<file path="src/rtl/attn_pkg.sv">
// attn_pkg: shared defaults, derived widths and FSM encoding for the attention sink blocks
package attn_pkg;
  localparam int DATA_WIDTH   = 16;
  localparam int TOKEN_DIM    = 4;
  localparam int TOKEN_NUM    = 8;
  localparam int PIPE_LATENCY = 4;
  localparam int TOKEN_BITS   = DATA_WIDTH * TOKEN_DIM;
  localparam int MAT_BITS     = TOKEN_BITS * TOKEN_NUM;
  localparam int IDX_W        = (TOKEN_NUM > 1) ? $clog2(TOKEN_NUM) : 1;
  typedef enum logic {IDLE, STREAM} state_t;
  function automatic int idx_w(input int n);
    return (n > 1) ? $clog2(n) : 1;
  endfunction
endpackage

</file>
<file path="src/rtl/attn_launch_delay.sv">
// attn_launch_delay: DEPTH-stage shift register marking when a valid-less pipeline's result is present
module attn_launch_delay #(
  parameter int DEPTH = 4
) (
  input  logic clk,
  input  logic rst,
  input  logic din,
  output logic dout
);
  logic [DEPTH-1:0] sr;
  always_ff @(posedge clk or posedge rst)
    if (rst) sr <= '0;
    else     sr <= (sr << 1) | DEPTH'(din);
  assign dout = sr[DEPTH-1];
endmodule

</file>
<file path="src/rtl/attn_out_streamer.sv">
// attn_out_streamer: captures the attention output matrix on its result cycle and streams it token by token
module attn_out_streamer #(
  parameter int DATA_WIDTH   = attn_pkg::DATA_WIDTH,
  parameter int TOKEN_DIM    = attn_pkg::TOKEN_DIM,
  parameter int TOKEN_NUM    = attn_pkg::TOKEN_NUM,
  parameter int PIPE_LATENCY = attn_pkg::PIPE_LATENCY,
  localparam int TW = DATA_WIDTH * TOKEN_DIM,
  localparam int MW = TW * TOKEN_NUM,
  localparam int IW = attn_pkg::idx_w(TOKEN_NUM)
) (
  input  logic          clk,
  input  logic          rst,
  input  logic          launch,
  input  logic [MW-1:0] mat_in,
  output logic          tok_valid,
  input  logic          tok_ready,
  output logic [TW-1:0] tok_data,
  output logic [IW-1:0] tok_idx,
  output logic          tok_last,
  output logic          busy,
  output logic          overflow,
  input  logic          clr_overflow
);
  import attn_pkg::*;
  state_t state, state_n;
  logic [MW-1:0] mat_q;
  logic cap, beat, load, drop;
  attn_launch_delay #(.DEPTH(PIPE_LATENCY)) u_dly (.clk(clk), .rst(rst), .din(launch), .dout(cap));
  always_ff @(posedge clk or posedge rst)
    if (rst) state <= IDLE;
    else     state <= state_n;
  // a capture on the final beat reloads in place so back-to-back matrices have no bubble
  always_comb begin
    tok_valid = state == STREAM;
    busy      = tok_valid;
    tok_last  = tok_valid && tok_idx == IW'(TOKEN_NUM - 1);
    beat      = tok_valid && tok_ready;
    load      = cap && (!tok_valid || (beat && tok_last));
    drop      = cap && tok_valid && !(beat && tok_last);
    state_n   = load ? STREAM : (beat && tok_last) ? IDLE : state;
  end
  always_ff @(posedge clk or posedge rst)
    if (rst) begin
      mat_q    <= '0;
      tok_idx  <= '0;
      overflow <= 1'b0;
    end else begin
      if (load) begin
        mat_q   <= mat_in;
        tok_idx <= '0;
      end else if (beat && !tok_last) tok_idx <= tok_idx + 1'b1;
      overflow <= drop || (overflow && !clr_overflow);
    end
  assign tok_data = mat_q[tok_idx * TW +: TW];
endmodule
</file>
<file path="config.mk">
export PLATFORM = ihp-sg13g2
export DESIGN_NAME = attn_out_streamer
export DESIGN_NICKNAME = d
export VERILOG_FILES = /design/src/rtl/attn_pkg.sv /design/src/rtl/attn_launch_delay.sv /design/src/rtl/attn_out_streamer.sv
export SDC_FILE = /design/constraint.sdc
export NUM_CORES = 1
export LEC_CHECK = 0
export BUFFER_PORTS_ARGS = -buffer_cell sg13g2_buf_2
export CAP_MARGIN = 5
export CORE_MARGIN = 24
export CORE_UTILIZATION = 49
export DETAILED_ROUTE_END_ITERATION = 16
export GPL_ROUTABILITY_DRIVEN = 0
export HOLD_SLACK_MARGIN = 0.02
export PLACE_DENSITY = 0.78
export SYNTH_ARGS = -nofsm -noshare
export SYNTH_HDL_FRONTEND = slang
export SYNTH_HIERARCHICAL = 1
export SYNTH_SLANG_ARGS = --single-unit
</file>
<file path="constraint.sdc">
create_clock -name clk -period 9.35 [get_ports clk]
set_input_delay 0.935 -clock clk [delete_from_list [all_inputs] [get_ports clk]]
set_output_delay 0.935 -clock clk [all_outputs]
set_load 0.02 [all_outputs]
</file>
# ---- After elaboration in Yosys (flattened, before gate mapping)
# Cells that the tools add are included.
dict set report op_classes {
  n_reduce_logical 16
  bitwise 1
  muxes 4
  n_eq_ne 1
  n_shift 1
  addsub 1
}
# operator count
set op_table {}
lappend op_table {{variable part select 512 x 10 -> 64 bit} 1}
lappend op_table {{logical AND 1 bit} 8}
lappend op_table {{two-way mux 3 bit} 2}
lappend op_table {{zero test 1 bit} 4}
lappend op_table {{bitwise OR 4 x 1 -> 4 bit} 1}
lappend op_table {{nonzero test 2 bit} 2}
lappend op_table {{adder 3 x 1 -> 3 bit, second input constant} 1}
lappend op_table {{equality test 3 bit, second input constant} 1}
lappend op_table {{logical OR 1 bit} 2}
lappend op_table {{two-way mux 1 bit} 2}
dict set report word_totals {
  out_inout_bits 71
  in_bits 517
  reg_bits 521
  wordCells 29
}

# ---- Depth between registers and ports, before layout
# Gate-level depths: netlist of run 1.
dict set report depth {
  word_depth 6
  depth_mapped 8
  ltp_nobuf 3
}

# ---- Hierarchy
# Netlist of run 1, hierarchy kept.
# mod seq_area_each_um2 n_inst cells_per_inst area_each_um2
set by_module_without_submodules {}
lappend by_module_without_submodules {attn_out_streamer 25327.2 1 1346 43482.1}
lappend by_module_without_submodules {attn_launch_delay 196.0 1 5 203.2}

# ---- Worst setup path before layout of run 1
# Ideal clock, no wire load.
dict set report synth_timing {
  kind {register -> output}
  start {reg tok_idx[1]}
  end {out tok_data[21]}
  path_stages_with_launch 6
  path_slack_ps 7337
  required_time_ps 8415
  t_arrival_ps 1078
  path_buffers 3
  cell_sequence {dfrbpq_1 -> buf_4 -> buf_4 -> buf_4 -> mux4_1 -> mux2_1}
}
dict set report synth_between {
  elab_chain_len 1
}
# item line_no
set synth_rtl {}
lappend synth_rtl {{start: declaration} attn_out_streamer.sv:18} ;# output logic [IW-1:0] tok_idx,
lappend synth_rtl {{start signal: assignment} attn_out_streamer.sv:51} ;# end else if (beat && !tok_last) tok_idx <= tok_idx + 1'b1;
lappend synth_rtl {{variable part select 512 x 10 -> 64 bit} attn_out_streamer.sv:54} ;# assign tok_data = mat_q[tok_idx * TW +: TW];
lappend synth_rtl {{end: declaration} attn_out_streamer.sv:17} ;# output logic [TW-1:0] tok_data,
# No other way between the ends.

# ---- Worst setup path in the final report of run 1
dict set report layout_timing {
  start {reg tok_idx[1]}
  end {out tok_data[40]}
}
# Same word-level chain as after synthesis.

==> reports/summary.txt, run 1 <==
pin count of the biggest net entering global routing: 17
Worst Path Max Fanout: 8
antenna violations before repair: 0
Worst-Skew Late Latency: 0.33 ns
Die Wd: 347 um
combinational share of power: 0.294
failing checks: fanout limit
Die Height: 347 um
CTS resizes: 0
Setup crit start kind: register
clock tree root driver cell: buf_16
clock power share: 0.219
Area Growth Syn to Fin: 20.1%
Synth top area share: 0.584
sw power: 2.28 mW
pins over their fanout limit: 1
pin slew with the least headroom to its limit: 0.446 ns
Row Count: 78
Final Hold Fails: 0
CP arrival: 2.48 ns
first-pass GRT wire length: 140 mm
P_int: 7.85 mW
Final ANT Viol Nets: 0
htree depth: 4
yosys warns: 4
area of the multi-input gates: 15500 um^2
drt total wl: 98.0 mm
fin nets: 2659
sequential area share after synthesis: 0.584
GR Util Metal2: 0.231
CTS tree: done
Final setup viols: 0
port bufs: 587
tap cell count: 0
Seq. cell area: 25500 um^2
Max Clk Rate: 0.293 GHz
Iter 0 DRT Violations: 675
post-CTS setup buffers: 0
Slew Limit Headroom: 0.822
Synth Cell Area: 43700 um^2
kind of critical path: register to output port
Post-Syn Area per Cell: 32.3 um^2
Max Cap Violations: 0
final slew viol count: 0
vias: 14300
area leader, netlist: dfrbpq_1
Initial Utilization: 0.496
busiest metal layer after global routing: Metal2
status: complete, but fails checks
Post-synth top flop: dfrbpq_1
hpwl dp: 80.0 mm
Seq pwr share: 0.488
vias per cell: 6.62
Inserted Diodes: 0
Hold Buf Count CTS: 0
DRC Markers: 0
Mapped Cells: 1351
drt pass-1 iters: 4
Setup TNS: 0 ns
cell area power density: 193 nW/um^2
number of global-route vias before repair: 16600
FILL cells: 3976
grt Metal3 use: 0.184
# clock sinks: 521
min Tclk post-route: 3.41 ns
share of layout cells above drive strength 1: 0.319
WL/cell: 45.5 um
total gr overflow: 0
peak supply drop: 5.90 mV
Switching Fraction: 0.225
Clk pin slew, worst setup/hold paths: 0.02 ns
fin crit share: 0.365
worst clock skew: 0.00594 ns
I/O pins: 588
clock buffer depth: 3
ranking of synthesized cells by area: dfrbpq_1, mux2_1, mux4_1
CORE AREA: 88000 um^2
Setup crit end kind: output port
RSZ-0062 raised after global routing: no
Crit path required time: 8.42 ns
syn_nets: 1868
final hold slack: 0.192 ns
grt Metal4 use: 0.00171
final setup margin: 5.94 ns
total CTS buffers: 83
worst slack, placed: 5.92 ns
Yosys cell types: 24
#FFs+latches synth: 521
die area: 120000 um^2
hold crit path type: register to register
Lkg Pwr: 2720 nW
gr usage total: 0.103
## cell usage after synthesis (2+ instances only)
cell / number
a21oi_1: 2
buf_2: 19
nand2b_1: 2
inv_1: 3
buf_1: 13
mux2_1: 576
nand3_1: 2
buf_16: 36
o21ai_1: 3
buf_8: 25
dfrbpq_1: 521
buf_4: 7
and2_1: 4
mux4_1: 128
## critical path: stages (launching register included)
cell and delay, ns:
dfrbpq_1 0.25, buf_1 0.30, buf_1 0.32, buf_1 0.36, buf_1 0.36, mux4_1 0.32, mux2_1 0.13, buf_2 0.11
## layer usage
metal / wire, um / up-vias
Metal5: 128 / -
Metal2: 48500 / 6918
Metal3: 48400 / 107
Metal4: 1020 / 2
Metal1: - / 7244
## cell type report
type	instances	area share
timing repair buffer	806	0.132
clock buffer	98	0.0847
multi-input combinational	726	0.296
sequential	521	0.487
inverter	4	0.000484
clock inverter	1	0.000104
## power groups by stage
stage	Combinational, mW	Clock (mW)	Sequential, mW
2_1_floorplan	2.40	0	4.85
3_3_place_gp	2.91	0	4.92
3_5_place_dp	2.96	0	4.96
4_1_cts	2.99	2.23	4.94
5_1_grt	3.16	2.30	5.02
6_report	2.97	2.21	4.94
## flip-flops by register name, indices dropped and copies added, names as in the netlist
signal,count
busy,1
tok_idx,3
overflow,1
u_dly/sr,4
mat_q,512
## cell usage in the layout (no fill, tap or decap)
cell      synthesis  final
buf_2            19    587
mux2_1          576    576
mux4_1          128    128
inv_1             3      3
o21ai_1           3      3
xor2_1            1      1
buf_16           36     98
inv_2             1      2
nand2_1           1      1
nor2b_1           1      1
nand4_1           1      1
dfrbpq_1        521    521
nand2b_1          2      2
and3_1            1      1
buf_1            13    219
and2_1            4      4
a21oi_2           1      1
a22oi_1           1      1
a21oi_1           2      2
or2_1             1      1
a21o_1            1      1
nand3_1           2      2
## metrics by stage
step,utilization,power [mW],cells,cell area (um^2)
after floorplan,-,7.25,1351,43700
after global placement,0.545,7.83,2057,48000
after detailed placement,0.545,7.92,2057,48000
after CTS,0.596,10.2,2156,52500
after global routing,0.596,10.5,2156,52500
final,0.596,10.1,2156,52500
## cell families (layout without fill, tap and decap cells)
group | after synthesis | count (layout) | synth area share
xor gates and xnor gates | 1 | 1 | 0.000332
muxes | 704 | 704 | 0.351
buffers and inverters | 104 | 909 | 0.0598
and+or+nand+nor | 13 | 13 | 0.00278
AOI/OAI and AO/OA | 8 | 8 | 0.00191
DFF | 521 | 521 | 0.584
## final timing paths
check                       startpoint      endpoint  slack [ns]  cells after the start
setup reg to reg            tok_idx[1]    mat_q[453]        6.71                     11
hold / removal             u_dly/sr[1]   u_dly/sr[2]        0.19                      0
setup / recovery            tok_idx[1]  tok_data[40]        5.94                      7
max in group asynchronous          rst    mat_q[325]        6.75                      9
min in group asynchronous          rst   u_dly/sr[0]        0.87                      2
hold reg to reg            u_dly/sr[1]   u_dly/sr[2]        0.19                      0
Note: power is estimated with default switching activity, not from simulation.
==> run 2, diff against run 1 <==
--- a/config.mk
+++ b/config.mk
@@ -5,14 +5,15 @@
 export SDC_FILE = /design/constraint.sdc
 export NUM_CORES = 1
 export LEC_CHECK = 0
+export ABC_AREA = 1
 export BUFFER_PORTS_ARGS = -buffer_cell sg13g2_buf_2
 export CAP_MARGIN = 5
 export CORE_MARGIN = 24
-export CORE_UTILIZATION = 49
+export CORE_UTILIZATION = 55
 export DETAILED_ROUTE_END_ITERATION = 16
 export GPL_ROUTABILITY_DRIVEN = 0
 export HOLD_SLACK_MARGIN = 0.02
-export PLACE_DENSITY = 0.78
+export PLACE_DENSITY = 0.8
 export SYNTH_ARGS = -nofsm -noshare
 export SYNTH_HDL_FRONTEND = slang
 export SYNTH_HIERARCHICAL = 1
==> constraint.sdc (replaced) <==
create_clock -name clk -period 3.42 [get_ports clk]
set_input_delay 0.342 -clock clk [delete_from_list [all_inputs] [get_ports clk]]
set_output_delay 0.342 -clock clk [all_outputs]
set_load 0.02 [all_outputs]
==> reports/summary.txt, run 2 <==
status: complete, but fails checks
failing checks: fanout limit
Cells after DPL: 4107
ranking of synthesized cells by area: dfrbpq_1, nand2_1, nand3_1
Post-Syn Area per Cell: 15.8 um^2
final slew viol count: 0
port bufs: 587
Synth Cell Area: 52100 um^2
CP dominant cell by count: buf_1
post-CTS setup buffers: 0
R2R cell count: 12
FF-to-FF setup slack: 1.29 ns
critical-path cell list: buf_1 -> buf_1 -> buf_1 -> buf_1 -> buf_1 -> buf_1 -> o21ai_1 -> a21oi_1 -> nor2_1 -> nor2_1 -> buf_2
Mapped Cells: 3306
P_int: 19.2 mW
gr usage total: 0.132
number of global-route vias before repair: 26100
Die Wd: 356 um
hpwl dp: 106 mm
pins over their fanout limit: 1
Commonest cells post-synth: nand2_1, nand3_1, dfrbpq_1
Seq pwr share: 0.473
CP max stage cell: dfrbpq_1
Area Growth Syn to Fin: 15.6%
Final Hold Fails: 0
WL/cell: 31.3 um
most common cell after layout, fill and taps aside: nand2_1
first-pass GRT wire length: 192 mm
Reg2Reg Launch Point: tok_idx[0]
#FFs+latches synth: 521
antenna violations before repair: 0
hold crit path type: input pin to register
worst clock skew: 0.0122 ns
Switching Fraction: 0.305
Slew Limit Headroom: 0.789
drt total wl: 131 mm
hold_sp: launch
syn_nets: 3823
Lkg Pwr: 2470 nW
Initial Utilization: 0.560
CTS resizes: 0
vias: 24700
Worst-Skew Late Latency: 0.34 ns
total CTS buffers: 83
sequential area share after synthesis: 0.490
htree depth: 4
Setup TNS: 0 ns
peak supply drop: 10.3 mV
clock tree root driver cell: buf_16
Non-Filler Instances: 4206
I/O pins: 588
crit-path max cell delay: 0.24 ns
# clock sinks: 521
most flop-heavy register: mat_q
Yosys cell types: 19
Post-synth top flop: dfrbpq_1
min Tclk post-route: 2.64 ns
tap cell count: 0
pin slew with the least headroom to its limit: 0.528 ns
kind of critical path: register to output port
Clk pin slew, worst setup/hold paths: 0.02 ns
Iter 0 DRT Violations: 1345
Synth top area share: 0.490
clock buffer depth: 3
top flop regs: mat_q: 512 flops, u_dly/sr: 4 flops, tok_idx: 3 flops
crit path to: tok_data[40]
Worst Path Max Fanout: 8
Final ANT Viol Nets: 0
Die Height: 356 um
RSZ-0062 raised after global routing: no
CTS tree: done
Row Count: 80
area leader, netlist: dfrbpq_1
Hold Buf Count CTS: 0
cell area power density: 459 nW/um^2
Setup crit start kind: register
CP arrival: 2.30 ns
fin nets: 4709
total gr overflow: 0
share of layout cells above drive strength 1: 0.264
drt pass-1 iters: 5
leading cell type by number of instances after synthesis: nand2_1
yosys warns: 4
Setup crit end kind: output port
DRC Markers: 0
pin count of the biggest net entering global routing: 17
Inserted Diodes: 0
max FFs per register: 512
most frequent cells in the layout: nand2_1, buf_2, nand3_1
clock power share: 0.221
Max Cap Violations: 0
combinational share of power: 0.306
Crit path required time: 3.08 ns
Max Clk Rate: 0.378 GHz
Critical R2R Capture: mat_q[505]
sw power: 8.43 mW
crit path launch: tok_idx[0]
fin crit share: 0.773
Final setup viols: 0
CORE AREA: 93000 um^2
vias per cell: 5.88
final core utilization: 0.647
FILL cells: 4632
die area: 127000 um^2
## run 2: cell types whose count changed after synthesis, moves of 79 or more
| cell | previous run | this run |
|---|---|---|
| inv_1 | 3 | 114 |
| mux2_1 | 576 | 0 |
| mux4_1 | 128 | 0 |
| nand2_1 | 1 | 755 |
| nand2_2 | 0 | 414 |
| nand3_1 | 2 | 587 |
| nor2_1 | 0 | 235 |
| nor2b_1 | 1 | 80 |
| nor3_1 | 0 | 124 |
| o21ai_1 | 3 | 114 |
## run 2: cell families (layout without fill, tap and decap cells)
family	after synthesis	after routing	share of synthesized area
AOI/OAI and AO/OA	172	172	0.0300
and+or+nand+nor	2236	2236	0.370
DFF	521	521	0.490
buffers and inverters	377	1277	0.110
## run 2: worst min-delay path by stage
stage               slack (ns)           to  cells past startpoint
CTS                       0.05  u_dly/sr[0]                      1
global placement          0.18  u_dly/sr[2]                      0
detailed placement        0.18  u_dly/sr[3]                      0
finish                    0.11  u_dly/sr[0]                      1
floorplan                 0.18  u_dly/sr[1]                      0
global route              0.06  u_dly/sr[0]                      1
## run 2: worst max-delay path: cells and delay by family (launching register included)
family                 cells  cell delay, ns
AO/OA/AOI/OAI              2            0.18
AND/OR/NAND/NOR            2            0.15
flip-flops                 1            0.24
buffers and inverters      7            1.39
## run 2: through the flow
step                cell area [um^2]  hold slack (ns)  power [mW]  worst slack, ns
floorplan                      52100            0.184        19.5            0.653
global placement               55800            0.184        21.2             1.21
detailed placement             55800            0.184        21.4             1.14
CTS                            60200           0.0481        27.6            0.756
global route                   60200           0.0621        28.9            0.571
finish                         60200            0.110        27.7            0.776
## run 2: layout make-up
class	count	area (um^2)	area share
Inverter	117	648	0.0108
Multi-Input combinational cell	2408	20800	0.346
Clock inverter	1	5.44	0.0000904
Clock buffer	98	4450	0.0738
Sequential cell	521	25500	0.424
Timing Repair Buffer	1061	8780	0.146
## run 2: power by group through the flow
stage	Combinational (mW)	Sequential [mW]	Clock, mW
6_report	8.47	13.1	6.10
5_1_grt	9.34	13.3	6.32
4_1_cts	8.38	13.1	6.10
3_5_place_dp	8.26	13.1	0
3_3_place_gp	8.10	13.1	0
2_1_floorplan	6.58	12.9	0
## run 2: per-layer routing
layer / up-vias / GRT usage / routed length [um]
Metal2: 11400 / 0.273 / 58100
Metal5: - / 0 / 58
Metal1: 12800 / - / -
Metal3: 520 / 0.254 / 70400
Metal4: 15 / 0.000898 / 2970
==> run 3, diff against run 2 <==
==> constraint.sdc (replaced) <==
create_clock -name clk -period 2.52 [get_ports clk]
set_input_delay 0.252 -clock clk [delete_from_list [all_inputs] [get_ports clk]]
set_output_delay 0.252 -clock clk [all_outputs]
set_load 0.02 [all_outputs]
==> reports/summary.txt, run 3 (synthesis results as in run 2) <==
CTS tree: done
fin crit share: 0.920
Initial Utilization: 0.560
kind of cell adding the most delay to the critical path: buffers and inverters
final slew viol count: 0
Lkg Pwr: 2380 nW
port bufs: 587
Final setup viols: 0
worst clock skew: 0.0293 ns
pins over their fanout limit: 1
total CTS buffers: 83
Final Hold Fails: 0
top flop regs: mat_q: 512 flops, u_dly/sr: 4 flops, tok_idx: 3 flops
vias per cell: 5.94
number of global-route vias before repair: 26200
crit-path max cell delay: 0.31 ns
hpwl dp: 106 mm
min Tclk post-route: 2.32 ns
htree depth: 4
most common cell after layout, fill and taps aside: nand2_1
most frequent cells in the layout: nand2_1, buf_2, nand3_1
die area: 127000 um^2
first-pass GRT wire length: 192 mm
status: complete, but fails checks
drt total wl: 140 mm
gr usage total: 0.132
CP bufs+invs: 6
pin slew with the least headroom to its limit: 0.323 ns
Die Wd: 356 um
Worst Path Max Fanout: 8
FILL cells: 4341
Iter 0 DRT Violations: 1718
WL/cell: 31.9 um
CORE AREA: 93000 um^2
hold_sp: mat_in[322]
drt pass-1 iters: 5
CP max stage cell: dfrbpq_1
Worst-Skew Late Latency: 0.36 ns
Clk pin slew, worst setup/hold paths: 0.03 ns
total gr overflow: 0
CP arrival: 2.07 ns
Metal3 WL: 71.7 mm
critical-path cell list: buf_1 -> buf_2 -> buf_1 -> buf_1 -> buf_1 -> nor2_1 -> nor3_1 -> nor3_1 -> nor2_1 -> buf_2
kind of critical path: register to output port
I/O pins: 588
Area Growth Syn to Fin: 21.0%
WL Metal2: 63.2 mm
hold crit path type: input pin to register
Inserted Diodes: 0
cell area power density: 601 nW/um^2
final hold slack: 0.0910 ns
vias: 26000
Row Count: 80
DRC Markers: 0
RSZ-0062 raised after global routing: no
fin nets: 4884
Final ANT Viol Nets: 0
DP Area: 55900 um^2
# clock sinks: 521
Setup crit end kind: output port
Slew Limit Headroom: 0.871
Die Height: 356 um
max FFs per register: 512
CP dominant cell by count: buf_1
WL Metal4: 4.68 mm
most flop-heavy register: mat_q
clock buffer depth: 3
Max Clk Rate: 0.432 GHz
Reg2Reg Launch Point: tok_idx[0]
Finished Cell Area: 63000 um^2
Max Cap Violations: 0
Crit path required time: 2.27 ns
crit path launch: tok_idx[0]
antenna violations before repair: 1
tap cell count: 0
Setup crit start kind: register
peak supply drop: 24.4 mV
Setup TNS: 0 ns
share of layout cells above drive strength 1: 0.258
pin count of the biggest net entering global routing: 17
clock tree root driver cell: buf_16
failing checks: fanout limit
[run 3: cell types whose count changed in the layout (fill, tap and decap cells not counted), sizes merged]
cell / before / now
buf: 1159 / 1173
dlygate4sd3: 0 / 161
[run 3: layer usage]
layer   up-vias  share of wire  GRT usage
Metal1    13200              -          -
Metal2    12000           0.45      0.271
Metal3      788           0.51      0.256
Metal4       22          0.033    0.00120
Metal5        -         0.0014          0
[run 3: where the power goes]
group | total [mW] | switching, mW | internal, mW
clock | 8.29 | 2.65 | 5.64
sequential | 17.8 | 1.51 | 16.3
combinational | 11.8 | 7.41 | 4.38
total | 37.9 | 11.6 | 26.3
[run 3: layout make-up]
type | instances | area (um^2) | area share
Clock buffer | 98 | 4450 | 0.0705
Clock inverter | 1 | 5.44 | 0.0000864
Inverter | 117 | 655 | 0.0104
Multi-Input combinational cell | 2408 | 20800 | 0.330
Sequential cell | 521 | 25500 | 0.405
Timing Repair Buffer | 1236 | 11600 | 0.184
[run 3: worst paths after layout]
path | to | slack (ns) | cells after the start
setup / recovery | tok_data[31] | 0.20 | 10
hold / removal | mat_q[322] | 0.09 | 3
setup reg to reg | mat_q[240] | 0.52 | 11
hold reg to reg | u_dly/sr[1] | 0.19 | 0
max in group asynchronous | mat_q[150] | 1.48 | 6
min in group asynchronous | u_dly/sr[1] | 0.19 | 2
[run 3: timing repair]
action	4_1_cts	5_1_grt
setup buffers	0	0
setup endpoints to repair	0	1
endpoints found under the hold margin	1	160
hold buffers	1	160
gates resized for setup	0	1
[run 3: worst reg2reg max path: stages (launching register included)]
cell      delay, ns
dfrbpq_1       0.31
nand2_2        0.16
nor2b_2        0.09
nand2_2        0.06
nand2_2        0.12
buf_2          0.20
buf_1          0.21
buf_1          0.20
buf_1          0.16
buf_1          0.19
nand3_1        0.12
nand2_1        0.07
[run 3: stage by stage]
| step | total power, mW | cells | setup WS (ns) | utilization |
|---|---|---|---|---|
| global placement | 28.7 | 4121 | 0.594 | 0.601 |
| floorplan | 26.4 | 3306 | 0.924 | - |
| global route | 39.5 | 4381 | 0.0180 | 0.677 |
| finish | 37.9 | 4381 | 0.203 | 0.677 |
| detailed placement | 29.1 | 4121 | 0.557 | 0.601 |
| CTS | 37.5 | 4221 | 0.139 | 0.649 |
